===== config.mk =====
export PLATFORM = asap7
export DESIGN_NAME = photo_reader_in
export DESIGN_NICKNAME = d
export VERILOG_FILES = /design/src/rtl/photo_reader_in.sv
export SDC_FILE = /design/constraint.sdc
export NUM_CORES = 1
export LEC_CHECK = 0
export ABC_AREA = 1
export BUFFER_PORTS_ARGS = -buffer_cell BUFx3_ASAP7_75t_R
export CORE_AREA = 1 1 8.4 14
export CORNER = BC
export CTS_CLUSTER_SIZE = 25
export DETAILED_ROUTE_END_ITERATION = 16
export DIE_AREA = 0 0 9.4 15
export MAX_ROUTING_LAYER = M5
export PLACE_DENSITY = 0.57
export SYNTH_ARGS = -nofsm -noshare
export SYNTH_HDL_FRONTEND = slang
export SYNTH_SLANG_ARGS = --single-unit

===== constraint.sdc =====
# times in ps, capacitances in fF
create_clock -name CLOCK -period 210 [get_ports CLOCK]
set_input_delay 52.5 -clock CLOCK [delete_from_list [all_inputs] [get_ports CLOCK]]
set_output_delay 52.5 -clock CLOCK [all_outputs]
set_load 1 [all_outputs]

===== src/rtl/photo_reader_in.sv =====
// photo_reader_in
// Input side of the G-15 fast (photoelectric) tape path. Asynchronous 5-channel
// frames from the photo reader are synchronized and strobed by a sprocket-driven
// FSM (IDLE -> SETTLE -> CAPTURE -> WAITLOW). Forward frames go into a 2-deep
// FIFO that the input logic drains with a ready/take handshake. Reverse frames
// are not stored; they only flag a passing stop code.
//
// Ports:
//   CLOCK               system clock
//   rst                 asynchronous active-high reset
//   FAST_IN             fast input command active; its falling edge clears
//                       STOP_SEEN, OVERRUN, the FIFO and the FSM
//   PHOTO_READER_FWD    reader driving forward
//   PHOTO_READER_REV    reader driving reverse (wins if both are high)
//   PR_SPROCKET         sprocket-hole sensor, asynchronous
//   PR_DATA[4:0]        channel sensors, asynchronous, bit 4 = channel 5
//   IN_TAKE             input logic consumes IN_CODE this cycle
//   IN_CODE[4:0]        head-of-FIFO frame, 0 when empty
//   IN_READY            FIFO non-empty
//   PL6_PHOTO_TAPE_FWD  registered forward-drive request
//   STOP_SEEN           sticky, stop code read forward
//   REV_STOP            one-cycle pulse, stop code passed in reverse
//   OVERRUN             sticky, forward frame dropped on a full FIFO
//
// Configuration macro: G15_PR_OVERRUN_EN. When defined, OVERRUN tracks dropped
// frames; when undefined OVERRUN is tied low (frames are still dropped).

module photo_reader_in #(
    parameter int         SETTLE    = 4,
    parameter logic [4:0] STOP_CODE = 5'b10000
) (
    input  logic       CLOCK,
    input  logic       rst,
    input  logic       FAST_IN,
    input  logic       PHOTO_READER_FWD,
    input  logic       PHOTO_READER_REV,
    input  logic       PR_SPROCKET,
    input  logic [4:0] PR_DATA,
    input  logic       IN_TAKE,
    output logic [4:0] IN_CODE,
    output logic       IN_READY,
    output logic       PL6_PHOTO_TAPE_FWD,
    output logic       STOP_SEEN,
    output logic       REV_STOP,
    output logic       OVERRUN
);

    typedef enum logic [1:0] {ST_IDLE, ST_SETTLE, ST_CAPTURE, ST_WAITLOW} state_t;

    state_t     state;
    logic [3:0] settle_cnt;

    logic       spr_s1, spr_s2, spr_prev;
    logic [4:0] dat_s1, dat_s2;
    logic [1:0] sync_vld;
    logic       armed;
    logic       rise;
    logic       fast_d;

    logic [4:0] mem [2];
    logic       wr_ptr, rd_ptr;
    logic [1:0] count;

    logic fast_fall, capture, cap_fwd, cap_rev, is_stop;
    logic take, fifo_full, accept;

    // Two-flop synchronizers plus a registered rise detector. sync_vld marks
    // when spr_s2 holds a real sample after reset; armed then requires the
    // sprocket to be seen low, so a hole still lit across reset yields no frame.
    // NOTE: sequential state uses non-blocking assignments so every flop samples
    // the pre-edge value of its neighbours, giving true pipeline behaviour.
    always_ff @(posedge CLOCK or posedge rst) begin
        if (rst) begin
            spr_s1   <= 1'b0;
            spr_s2   <= 1'b0;
            spr_prev <= 1'b0;
            dat_s1   <= '0;
            dat_s2   <= '0;
            sync_vld <= '0;
            armed    <= 1'b0;
            rise     <= 1'b0;
            fast_d   <= 1'b0;
        end else begin
            spr_s1   <= PR_SPROCKET;
            spr_s2   <= spr_s1;
            spr_prev <= spr_s2;
            dat_s1   <= PR_DATA;
            dat_s2   <= dat_s1;
            sync_vld <= {sync_vld[0], 1'b1};
            armed    <= armed | (sync_vld[1] & ~spr_s2);
            rise     <= spr_s2 & ~spr_prev & armed;
            fast_d   <= FAST_IN;
        end
    end

    assign fast_fall = fast_d & ~FAST_IN;
    assign capture   = (state == ST_CAPTURE);
    assign cap_rev   = capture & PHOTO_READER_REV;
    assign cap_fwd   = capture & ~PHOTO_READER_REV & PHOTO_READER_FWD;
    assign is_stop   = (dat_s2 == STOP_CODE);

    assign IN_READY  = (count != 2'd0);
    assign take      = IN_TAKE & IN_READY;
    assign fifo_full = (count == 2'd2);
    // A take in the same cycle frees the head slot, so a full FIFO still accepts.
    assign accept    = cap_fwd & ~fast_fall & (~fifo_full | take);
    assign IN_CODE   = IN_READY ? mem[rd_ptr] : 5'd0;

    // Frame FSM with its registered flags.
    always_ff @(posedge CLOCK or posedge rst) begin
        if (rst) begin
            state      <= ST_IDLE;
            settle_cnt <= '0;
            STOP_SEEN  <= 1'b0;
            REV_STOP   <= 1'b0;
        end else begin
            REV_STOP <= cap_rev & is_stop & ~fast_fall;
            if (fast_fall) begin
                state     <= ST_IDLE;
                STOP_SEEN <= 1'b0;
            end else begin
                if (cap_fwd && is_stop)
                    STOP_SEEN <= 1'b1;
                case (state)
                    ST_IDLE: begin
                        if (rise && (PHOTO_READER_FWD || PHOTO_READER_REV)) begin
                            state      <= ST_SETTLE;
                            settle_cnt <= 4'(SETTLE - 1);
                        end
                    end
                    ST_SETTLE: begin
                        if (settle_cnt == 4'd0)
                            state <= ST_CAPTURE;
                        else
                            settle_cnt <= settle_cnt - 4'd1;
                    end
                    ST_CAPTURE: state <= ST_WAITLOW;
                    ST_WAITLOW: begin
                        if (!spr_s2)
                            state <= ST_IDLE;
                    end
                    default: state <= ST_IDLE;
                endcase
            end
        end
    end

    // FIFO pointers and occupancy.
    always_ff @(posedge CLOCK or posedge rst) begin
        if (rst) begin
            wr_ptr <= 1'b0;
            rd_ptr <= 1'b0;
            count  <= 2'd0;
        end else if (fast_fall) begin
            wr_ptr <= 1'b0;
            rd_ptr <= 1'b0;
            count  <= 2'd0;
        end else begin
            if (accept)
                wr_ptr <= ~wr_ptr;
            if (take)
                rd_ptr <= ~rd_ptr;
            count <= count + {1'b0, accept} - {1'b0, take};
        end
    end

    // NOTE: FIFO storage is deliberately not reset; IN_CODE is forced to 0 while
    // the FIFO is empty, so stale entries are never visible.
    always_ff @(posedge CLOCK) begin
        if (accept)
            mem[wr_ptr] <= dat_s2;
    end

    always_ff @(posedge CLOCK or posedge rst) begin
        if (rst)
            PL6_PHOTO_TAPE_FWD <= 1'b0;
        else
            PL6_PHOTO_TAPE_FWD <= FAST_IN & ~STOP_SEEN & ~fifo_full;
    end

`ifdef G15_PR_OVERRUN_EN
    always_ff @(posedge CLOCK or posedge rst) begin
        if (rst)
            OVERRUN <= 1'b0;
        else if (fast_fall)
            OVERRUN <= 1'b0;
        else if (cap_fwd && fifo_full && !take)
            OVERRUN <= 1'b1;
    end
`else
    assign OVERRUN = 1'b0;
`endif

endmodule


Word-level counts from Yosys, hierarchy flattened
Memory sizes are Yosys's and may differ from the RTL's.
Index checks and enable logic that the tools add are counted.
Word-level totals
  bits in registers: 31
  RAM bits: 10
  output and inout port bits: 10
  bits in latches: 0
  ROM bits: 0
  memories kept: 1
  logic and storage cells: 86
Memories
  mem: words 2, bits a word 5, rd ports 1, clocked after memory_dff 0, wr ports 1, RTL line 60  | logic [4:0] mem [2];
Operators by class
  muxes and demuxes: 18
  bitwise gates (word level): 25
  reduce and logical (&&, ||, !) cells: 12
  divide/modulo/power cells: 0
  equal/unequal tests: 10
  shift operators: 0
  multipliers: 0
  $lt $le $gt $ge: 0
  $add $sub $neg: 3
Operator list (number)
  bitwise AND 1 bit: 14
  two-way mux 2 bit: 5
  nonzero test 2 bit: 5
  != test 3 bit (second input constant): 3
  inverter 1 bit: 9
  two-way mux 1 bit: 8
  two-way mux 4 bit: 2
  one-hot mux 2 bit (4 select lines): 1
  one-hot mux 4 bit (2 select lines): 1
  == test 2 bit (second input constant): 3
  == test 5 bit (second input constant): 1
  two-way mux 5 bit: 1
  zero test 4 bit: 1
  != test 2 bit (second input constant): 2
  AND reduction 4 bit: 1
  subtractor 4 x 1 -> 4 bit (second input constant): 1
  AND reduction 3 bit: 1
  adder 2 x 1 -> 2 bit: 1
  == test 2 x 1 -> 1 bit (second input constant): 1
  logical AND 1 bit: 2
  zero test 2 bit: 1
  OR 1 bit: 2
  subtractor 2 x 1 -> 2 bit: 1
  logical OR 1 bit: 1

Logic depth before layout (Yosys ltp)
Gate-level depths: netlist (run 1).
  depth after elaboration: 8
  gate-level depth with buffers: 9

Worst setup path after synthesis (run 1)
No wires, ideal clock.
  path type: register to register
  start point: register count[0]
  end point: memory mem[1][4]
  arrival time: 157.1 ps
  setup slack: 37.8 ps
  setup time: 15.0 ps
  cell stages (with the launch flop): 7
  path through: DFFASRHQNx1 INVx1 NOR3x1 OR4x1 BUFx6f NAND2x1 OA21x2
Between the ends
  longest elaborated chain between the ends: 6
RTL lines
  start: declaration: RTL line 62  | logic [1:0] count;
  start signal: assignment: RTL line 163  | count <= count + {1'b0, accept} - {1'b0, take};
  nonzero test 2 bit or == test 2 bit (tied branches): RTL line 102, 104
  bitwise AND 1 bit or inverter 1 bit (tied branches): RTL line 103, 106
  OR 1 bit *: RTL line 106  | assign accept = cap_fwd & ~fast_fall & (~fifo_full | take);
  bitwise AND 1 bit *: RTL line 106
  two-way mux 1 bit *: RTL line 170  | if (accept)
  two-way mux 1 bit (implied by the code) *: RTL line 171  | mem[wr_ptr] <= dat_s2;
  end: declaration: RTL line 60
Every way passes the cells marked *; elsewhere a longest branch is shown, timed or not.

Worst setup path after layout (run 1)
  start point: register count[1]
  end point: output port IN_CODE[3]
Between the ends
  longest elaborated chain between the ends: 2
RTL lines
  nonzero test 2 bit: RTL line 102  | assign IN_READY = (count != 2'd0);
  two-way mux 5 bit: RTL line 107  | assign IN_CODE = IN_READY ? mem[rd_ptr] : 5'd0;
  end: declaration: RTL line 40  | output logic [4:0] IN_CODE,
Every way passes these cells.

==> results.md, run 1 <==
* Endpoint type of the worst setup path: output pin
* Post-synth cell types at 29
* Gr usage total at ~5.5%
* Maximum clock frequency at 4640 MHz
* Final HPWL DP at 341 um
* Total power at 0.00117 W
* Final period utilization at 103%
* # port buffers at 20
* Synth warn at 1
* N_diodes at 0
* Layout Skew at ~2.6 ps
* Root Driver: BUFx4
* Clk pwr share at 14.4%
* Switching share of power at 37.0%
* Leak at 15.7 nW
* Flop pwr share at a little under two fifths
* Routed WL at 431 um
* DRC Markers at 0
* #FFs+latches synth at 41
* Die area at 141 sq um
* Clk buf depth at 2
* Vias at 1585
* Fillers at 482
* Max-Slew Margin vs Limit at roughly three quarters
* Setup WS pre-CTS at 17.8 ps
* Die X at roughly 9.4 um
* Gate Count Post-Synth at 182
* Inst Count DP at 327
* Total gr overflow at 0
* Sink Count at 41
* Fin worst setup slack at -5.70 ps
* Crit path required time at 158 ps
* Violated checks: setup timing
* Post-synthesis sequential area ratio at 53.9%
* Die Ht at 15 um
* Routed Antenna Nets at 0
* Psw at 0.000432 W
* Worst-path clk slew at around 19 ps
* Worst Hold Class: in2reg
* Actual slew at the worst max-slew pin at between 70 and 80 ps
* Reg-to-reg slack, setup at 21 ps
* Max cap viols at 0
* Post-synth ARST share at 75.6%
* Layout cell share with drive strength beyond 1 at 29.7%
* Worst VDD drop at 5.83 mV
* Layout Utilization at 36.7%
* IO Pins at 22
* Placer Congestion at ~0.5
* Area of the mapped netlist at 27.2 sq um
* Initial Util at between 20% and 30%
* H-Tree Depth at 2
* Area grow syn2layout at 25.8%
* Finished Layout Cells at between 300 and 400
* Commonest register cell after synthesis: DFFASRHQNx1
* Final #Nets at between 200 and 300
* DR WL/cell at 1.27 um
* DR vias/cell at 4.66
* Post-CTS Hold Fix Bufs at 0
* Drt first pass iters at 2
* Final min period at 216 ps
* Worst-skew pair later-pin latency at 43 ps
* Hold Vio Cnt, Final at 0
* Final setup fails at 4
* Placement row count at 47
* Max FO, Critical Path at 5
* TritonCTS clock tree: built
* Vias in the first global route at about 1.6k
* CP Launch Type: register
* PwrDens at 34100 mW/mm^2
* Pin count of the biggest net entering global routing at 32
* RSZ-0062 raised after global routing: yes
* Synthesized area per cell at 0.150 sq um
* Total CTS buffers at 5
* Status: complete, but fails checks
* Internal Power at 0.000736 W
* Fin. max-slew vios at 0
* Gate power share at about half
* Global-route wire length before repair at 733 um
* WP data arrival at 163 ps
* Crit path kind: reg2out
* DR iter-0 viols at 22
* Core box area at 93.2 sq um
-- metal layers --
metal	global-route usage (%)	wire [um]	vias to the layer above
M2	7.28	148	872
M7	-	0	-
M3	9.20	239	47
M4	1.83	21	15
M5	2.34	23	0
M1	-	-	651
M6	-	0	0
-- repair_timing --
item | in CTS | in global routing
gates cloned | 0 | 0
pin swaps | 1 | 1
resized for setup | 3 | 1
hold endpoints to repair | 0 | 0
setup buffers | 3 | 2
endpoints found under the setup margin | 5 | 5
-- metrics by stage --
step	TNS [ps]	hold slack, ps	cell area (sq um)
3_5_place_dp	0	31.5	33.0
3_3_place_gp	0	31.0	33.0
6_report	-21.6	6.00	34.2
4_1_cts	-25.3	4.85	34.0
5_1_grt	-48.6	2.83	34.2
2_1_floorplan	0	30.8	28.6
-- cells in the mapped netlist, types with 2 or more instances --
library cell   n  share of area (%)
AND3x1         7                2.2
AO21x1        10                3.2
DFFHQNx1      10                 11
AO21x2         4                1.5
AND2x2         3               0.96
AOI21x1        4                1.7
NOR2x2         5                2.7
INVx4          3               0.96
NOR2x1        20                6.4
OAI21x1        9                3.9
OA21x2        12                4.5
NAND2x2        2                1.1
AND2x4         2                1.1
INVx1         35                5.6
XOR2x2         2                1.2
NAND2x1       10                3.2
DFFASRHQNx1   31                 43
BUFx6f         2                1.1
-- sequential cells by signal, indices dropped and copies added (netlist names), 2 cells and up --
name        flops
count           2
dat_s1          5
dat_s2          5
mem            10
settle_cnt      4
state           2
sync_vld        2
-- critical path: stages, from the launching register on --
cell	delay (ps)
DFFASRHQNx1	47
AND2x4	21
INVx4	7
OA21x2	16
OA21x2	15
BUFx3	12
-- power by group through the flow --
stage	Sequential, W	Combinational (W)	Clock [W]
2_1_floorplan	0.000441	0.000438	0
3_3_place_gp	0.000450	0.000518	0
3_5_place_dp	0.000451	0.000521	0
4_1_cts	0.000436	0.000552	0.000174
5_1_grt	0.000440	0.000594	0.000182
6_report	0.000435	0.000564	0.000168
-- cell families (layout without fill, tap and decap cells) --
| logic type | after synthesis | after routing | synth area share, % |
|---|---|---|---|
| flops | 41 | 41 | 53.9 |
| buf+inv | 42 | 75 | 8.19 |
| compound gates | 42 | 42 | 16.2 |
| xor+xnor | 2 | 2 | 1.18 |
| simple gates | 53 | 53 | 20.3 |
| other cells | 2 | 33 | 0.321 |
-- layout make-up --
cell class              count  area (sq um)  share of cell area, %
clock buffers               6         0.583                   1.70
clock inverters             2         0.146                  0.426
inverters                  39          1.91                   5.58
multi-input cells          97          10.2                   29.9
flip-flops and latches     41          14.7                   42.8
well taps                  94          2.74                   8.00
tie cells                  33          1.44                   4.21
repair buffers             28          2.51                   7.32
-- cells in the final DEF, fill, tap and decap left out, types with 2 or more instances in the layout --
master       instances
INVx4                4
DFFASRHQNx1         31
OAI21x1              9
NOR2x1              20
AND2x4               2
DFFHQNx1            10
AND3x1               7
BUFx3               27
NOR2x2               5
BUFx4                5
XOR2x2               2
AND2x2               3
OA21x2              12
AOI21x1              4
AO21x2               4
AO21x1              10
INVx1               34
NAND2x2              2
NAND2x1             10
TIEHIx1             32
INVx3                3
-- path summary, 6_finish.rpt --
path,startpoint,depth (start not counted),end
worst min register to register,dat_s1[3]$_DFF_PP0_,1,dat_s2[3]$_DFF_PP0_
max in group asynchronous,rst,3,settle_cnt[3]$_DFFE_PP0P_
worst min-delay path,PR_DATA[1],1,dat_s1[1]$_DFF_PP0_
worst max-delay path,count[1]$_DFF_PP0_,5,IN_CODE[3]
worst max register to register,count[0]$_DFF_PP0_,6,mem[1][4]$_DFFE_PP_
min in group asynchronous,rst,3,sync_vld[1]$_DFF_PP0_
Power figures use the tool's default switching activity.
==> run 2: changes to the inputs <==
--- a/config.mk
+++ b/config.mk
@@ -17,3 +17,4 @@
 export SYNTH_ARGS = -nofsm -noshare
 export SYNTH_HDL_FRONTEND = slang
 export SYNTH_SLANG_ARGS = --single-unit
+export TNS_END_PERCENT = 30
==> constraint.sdc (replaced) <==
# times in ps, capacitances in fF
create_clock -name CLOCK -period 200 [get_ports CLOCK]
set_input_delay 50 -clock CLOCK [delete_from_list [all_inputs] [get_ports CLOCK]]
set_output_delay 50 -clock CLOCK [all_outputs]
set_load 1 [all_outputs]
==> results.md, run 2 (synthesis results as in run 1) <==
* Setup WS pre-CTS at 12.3 ps (-5.49 ps)
* Routed WL at 418 um (-3.0%)
* Placer Congestion at 0.496 (-0.78%)
* Critical-path cell list: AND2x4 > INVx4 > OA21x2 > OA21x2 > BUFx3
* Global-route M4 utilization at 1.54% (-0.29 points)
* Die X at 9.40 um (unchanged)
* Vias in the first global route at 1614 (-1.6%)
* Layout cell share with drive strength beyond 1 at 30.0% (+0.28 points)
* Crit path kind: reg2out
* Layout Skew at 2.05 ps (-0.584 ps)
* Final min period at 211 ps
* Fillers at 473 (-1.9%)
* CP Launch Type: register
* CP dominant cell by count: OA21x2
* Die Ht at 15 um (unchanged)
* Post-CTS Hold Fix Bufs at 0 (unchanged)
* Initial Util at 29.2% (unchanged)
* Max FO, Critical Path at 5 (unchanged)
* Biggest regs: mem (10), dat_s1 (5), dat_s2 (5)
* Worst Setup SP: count[1]$_DFF_PP0_
* Final setup fails at 5 (+1)
* Commonest non-fill, non-tap cell in the layout: INVx1
* Final #Nets at 258 (+0.39%)
* Global-route wire length before repair at 717 um (-2.2%)
* Core box area at 93.2 sq um (unchanged)
* TritonCTS clock tree: built
* RSZ-0062 raised after global routing: yes
* Final period utilization at 105%
* Pin count of the biggest net entering global routing at 32 (unchanged)
* Leak at 16.2 nW (+2.8%)
* WP data arrival at 161 ps (-2 ps)
* Largest register by flop count: mem
* PwrDens at 37200 mW/mm^2 (+9.2%)
* Worst-path clk slew at 18 ps (about the same)
* Slowest cell delay on critical path at 46 ps (about the same)
* Die area at 141 sq um (unchanged)
* Vias at 1582 (-0.19%)
* Seq. cell area at 14.7 sq um (unchanged)
* Endpoint type of the worst setup path: output pin
* RR Endpoint: mem[1][4]$_DFFE_PP_
* DR vias/cell at 4.64 (-0.48%)
* Area grow syn2layout at 27.4%
* Total CTS buffers at 5 (unchanged)
* Root Driver: BUFx4
* Crit path required time at 150 ps (-8 ps)
* Busiest layer in global routing: M3
* Finished Layout Cells at 341 (+0.29%)
* Worst-skew pair later-pin latency at 42 ps (about the same)
* DR iter-0 viols at 26 (+18%)
* R2R depth at 6 (unchanged)
* N_diodes at 0 (unchanged)
* Reg-to-reg slack, setup at 13 ps (-8 ps)
* Hold Vio Cnt, Final at 0 (unchanged)
* Max cap viols at 0 (unchanged)
* GR M2 Demand/Resource at 7.02% (-0.26 points)
* Routed Antenna Nets at 0 (unchanged)
* Critical path endpoint: IN_CODE[3]
* Sink Count at 41 (unchanged)
* M3 Use GR at 8.98% (-0.22 points)
* Clk buf depth at 2 (unchanged)
* Violated checks: setup timing
* Total gr overflow at 0 (unchanged)
* H-Tree Depth at 2 (unchanged)
* Status: complete, but fails checks
* Maximum clock frequency at between 4000 and 5000 MHz
* Max FFs per register at 10 (unchanged)
* IO Pins at 22 (unchanged)
* Max-Slew Margin vs Limit at 77.0% (+0.53 points)
* Final HPWL DP at 339 um (-0.44%)
* Drt first pass iters at 3 (+1)
* Placement row count at 47 (unchanged)
* Inst Count DP at 331 (+1.2%)
* Gr usage total at 5.33% (-0.20 points)
* Fin. max-slew vios at 0 (unchanged)
* Fin worst setup slack at -10.9 ps (-5.19 ps)
* Worst VDD drop at 6.90 mV (+18%)
* Worst path slowest cell: DFFASRHQNx1
* Critical R2R Launch: count[0]$_DFF_PP0_
* DRC Markers at 0 (unchanged)
* Highest-count cells in the layout ignoring fill and taps: INVx1, TIEHIx1, DFFASRHQNx1
* Actual slew at the worst max-slew pin at 73.7 ps (-1.71 ps)
* Worst Hold Class: in2reg
* DR WL/cell at 1.23 um (-3.3%)
* # port buffers at 20 (unchanged)
* Multi-input gate area at 10.2 sq um (unchanged)
[run 2: layer usage]
metal  wire, um  vias up
M6            0        0
M5           22        0
M3          239       45
M4           22       19
M1            -      653
M2          133      865
M7            0        -
[run 2: through the flow]
step	instance area (sq um)	TNS, ps	util (%)	hold WS [ps]	power, W
3_3_place_gp	33.3	0	35.8	31.1	0.00104
5_1_grt	34.7	-73.9	37.2	0.773	0.00134
2_1_floorplan	28.6	0	-	30.8	0.000923
4_1_cts	34.7	-57.9	37.2	2.53	0.00131
3_5_place_dp	33.3	0	35.8	31.4	0.00104
6_report	34.7	-44.8	37.2	3.47	0.00129
[run 2: cell type report]
cell class,count,share of cell area [%]
flip-flops and latches,41,42.3
multi-input cells,97,29.6
well taps,94,7.90
repair buffers,29,7.31
inverters,39,5.51
tie cells,33,4.16
clock buffers,8,3.28
[run 2: worst min path at each step]
| stage | start | endpoint | slack (ps) | cells after the start |
|---|---|---|---|---|
| after floorplan | dat_s1[0]$_DFF_PP0_ | dat_s2[0]$_DFF_PP0_ | 31 | 1 |
| after global placement | dat_s1[2]$_DFF_PP0_ | dat_s2[2]$_DFF_PP0_ | 31 | 1 |
| after detailed placement | dat_s1[4]$_DFF_PP0_ | dat_s2[4]$_DFF_PP0_ | 31 | 1 |
| after CTS | PR_DATA[2] | dat_s1[2]$_DFF_PP0_ | 3 | 1 |
| after global routing | PR_DATA[2] | dat_s1[2]$_DFF_PP0_ | 0.8 | 1 |
| final | PR_DATA[2] | dat_s1[2]$_DFF_PP0_ | 3 | 1 |
[run 2: worst max-delay path, delay by kind of cell (launching register included)]
kind                   cells  cell delay, ps
and+or+nand+nor            1              21
AOI/OAI and AO/OA          2              31
DFF                        1              46
buffers and inverters      2              19
[run 2: timing repair]
| item | 4_1_cts | 5_1_grt |
|---|---|---|
| setup buffers | 2 | 0 |
| endpoints found under the setup margin | 5 | 5 |
| resized for setup | 3 | 0 |
| pin swaps | 1 | 1 |
[run 2: power by group]
| group | internal, W | switching (W) |
|---|---|---|
| clock network | 0.000145 | 0.000102 |
| registers | 0.000394 | 0.0000525 |
| logic | 0.000304 | 0.000293 |
==> run 3: changes to the inputs <==
--- a/config.mk
+++ b/config.mk
@@ -13,7 +13,6 @@
 export DETAILED_ROUTE_END_ITERATION = 16
 export DIE_AREA = 0 0 9.4 15
 export MAX_ROUTING_LAYER = M5
-export PLACE_DENSITY = 0.57
 export SYNTH_ARGS = -nofsm -noshare
 export SYNTH_HDL_FRONTEND = slang
 export SYNTH_SLANG_ARGS = --single-unit
==> results.md, run 3 (synthesis results as in run 1) <==
* Status: complete, but fails checks
* Violated checks: setup timing
* Global-route wire length before repair at 702 um (-2.1%)
* Hold Vio Cnt, Final at 0 (unchanged)
* DR WL/cell at 1.20 um (-2.2%)
* Final setup fails at 5 (unchanged)
* Die area at 141 sq um (unchanged)
* Die Ht at 15 um (unchanged)
* Highest-count cells in the layout ignoring fill and taps: INVx1, TIEHIx1, DFFASRHQNx1
* H-Tree Depth at 2 (unchanged)
* Worst VDD drop at 6.50 mV (-5.8%)
* Layout Skew at 2.27 ps (+0.213 ps)
* Crit path required time at 150 ps (about the same)
* Routed Antenna Nets at 0 (unchanged)
* Worst-path clk slew at 18 ps (about the same)
* Placer Congestion at 0.529 (+6.6%)
* Biggest regs: mem (10), dat_s1 (5), dat_s2 (5)
* Total power at 0.00124 W (-4.0%)
* Gr usage total at 5.24% (-0.085 points)
* M4 wire length at 11 um (-50%)
* CP dominant cell by count: OA21x2
* PwrDens at 35900 mW/mm^2 (-3.6%)
* Die X at 9.40 um (unchanged)
* Fin worst setup slack at -12.7 ps (-1.77 ps)
* TritonCTS clock tree: built
* DRC Markers at 0 (unchanged)
* Commonest non-fill, non-tap cell in the layout: INVx1
* Root Driver: BUFx4
* Critical-path cell list: AND2x4 > INVx4 > OA21x2 > OA21x2 > BUFx3
* Actual slew at the worst max-slew pin at 68.2 ps (-5.50 ps)
* CP Launch Type: register
* Layout cell share with drive strength beyond 1 at 30.2% (+0.28 points)
* Area grow syn2layout at 26.8%
* Max FFs per register at 10 (unchanged)
* Drt first pass iters at 3 (unchanged)
* Max cap viols at 0 (unchanged)
* Final HPWL DP at 326 um (-3.8%)
* Sink Count at 41 (unchanged)
* Routed WL at 410 um (-1.9%)
* Leak at 16.1 nW (-0.77%)
* Total gr overflow at 0 (unchanged)
* Initial Util at 29.2% (unchanged)
* Worst Path Buf+Inv at 2 (unchanged)
* Max-Slew Margin vs Limit at 78.7% (+1.7 points)
* Placed Area at 33.4 sq um (+0.17%)
* Worst-skew pair later-pin latency at 42 ps (about the same)
* Final #Nets at 259 (+0.39%)
* Cell family with most CP delay: flip-flops
* N_diodes at 0 (unchanged)
* Final min period at 213 ps (+1.77 ps)
* Routed M2 length at 130 um (-2.3%)
* Slowest cell delay on critical path at 47 ps (about the same)
* Largest register by flop count: mem
* Fin. max-slew vios at 0 (unchanged)
* WP data arrival at 163 ps (+2 ps)
* DR iter-0 viols at 25 (-3.8%)
* Max FO, Critical Path at 5 (unchanged)
* Pin count of the biggest net entering global routing at 22 (-31%)
* Final Cell Area at 34.5 sq um (-0.46%)
* Final period utilization at 106% (+0.88 points)
* Vias at 1574 (-0.51%)
* Endpoint type of the worst setup path: output pin
* Total CTS buffers at 5 (unchanged)
* Finished Layout Cells at 342 (+0.29%)
* Maximum clock frequency at 4700 MHz (-0.83%)
* # port buffers at 20 (unchanged)
* DR vias/cell at 4.60 (-0.80%)
* RSZ-0062 raised after global routing: yes
* IO Pins at 22 (unchanged)
* Crit path kind: reg2out
* Core box area at 93.2 sq um (unchanged)
* Worst path slowest cell: DFFASRHQNx1
* Layout Utilization at 37.0% (-0.17 points)
* M3 WL at 242 um (+1.3%)
* Reg-to-reg slack, setup at 12 ps (about the same)
* Placement row count at 47 (unchanged)
* Inst Count DP at 331 (unchanged)
* Worst Hold Class: in2reg
* Vias in the first global route at 1614 (unchanged)
* Clk buf depth at 2 (unchanged)
## run 3: cell types whose count changed in the layout (fill, tap and decap cells not counted), sizes merged
cell / change
INV: +1
## run 3: worst paths after layout
check,start,cells past startpoint,to
setup / recovery,count[1]$_DFF_PP0_,5,IN_CODE[2]
hold / removal,PR_SPROCKET,1,spr_s1$_DFF_PP0_
min in group asynchronous,rst,2,dat_s1[0]$_DFF_PP0_
max in group asynchronous,rst,3,state[1]$_DFFE_PP0P_
hold reg to reg,dat_s1[2]$_DFF_PP0_,1,dat_s2[2]$_DFF_PP0_
setup reg to reg,state[0]$_DFFE_PP0P_,8,count[1]$_DFF_PP0_
## run 3: what timing repair did
item,CTS,global route
pin swaps,1,1
gates resized for setup,3,0
endpoints found under the setup margin,5,5
hold buffers,0,0
setup buffers,2,1
## run 3: power breakdown
group	internal (W)	switching [W]	total, W
registers	0.000394	0.0000589	0.000453
logic	0.000306	0.000288	0.000594
clock network	0.0000914	0.000100	0.000191
## run 3: worst reg2reg max path, delay by kind of cell, from the launching register on
kind                   cells  stage delay (ps)
AO/OA/AOI/OAI              2               30
buffers and inverters      1               15
flip-flops                 1               67
AND/OR/NAND/NOR            5               63
## run 3: final cells by class
cell class                 count  area (sq um)
timing repair buffer          30          2.68
sequential                    41          14.7
clock inverter                 1        0.0729
tap                           94          2.74
inverter                      39          1.91
multi-input combinational     97          10.2
clock buffer                   7         0.758
tie                           33          1.44
fill                         501          58.7
## run 3: metrics by stage
stage	setup TNS [ps]	setup WS, ps	hold slack [ps]
after floorplan	0	27.8	30.8
after global placement	0	16.7	31.1
after detailed placement	0	14.9	31.1
after CTS	-57.8	-14.2	2.37
after global routing	-78.3	-18.5	0.852
final	-50.8	-12.7	4.15
## run 3: metal layers
layer / vias up / track usage [%] / share of wire (%)
M1: 656 / - / -
M2: 866 / 6.38 / 32
M3: 31 / 9.26 / 59
M4: 21 / 1.02 / 2.7
M5: 0 / 2.78 / 6.3
M6: 0 / - / 0
M7: - / - / 0
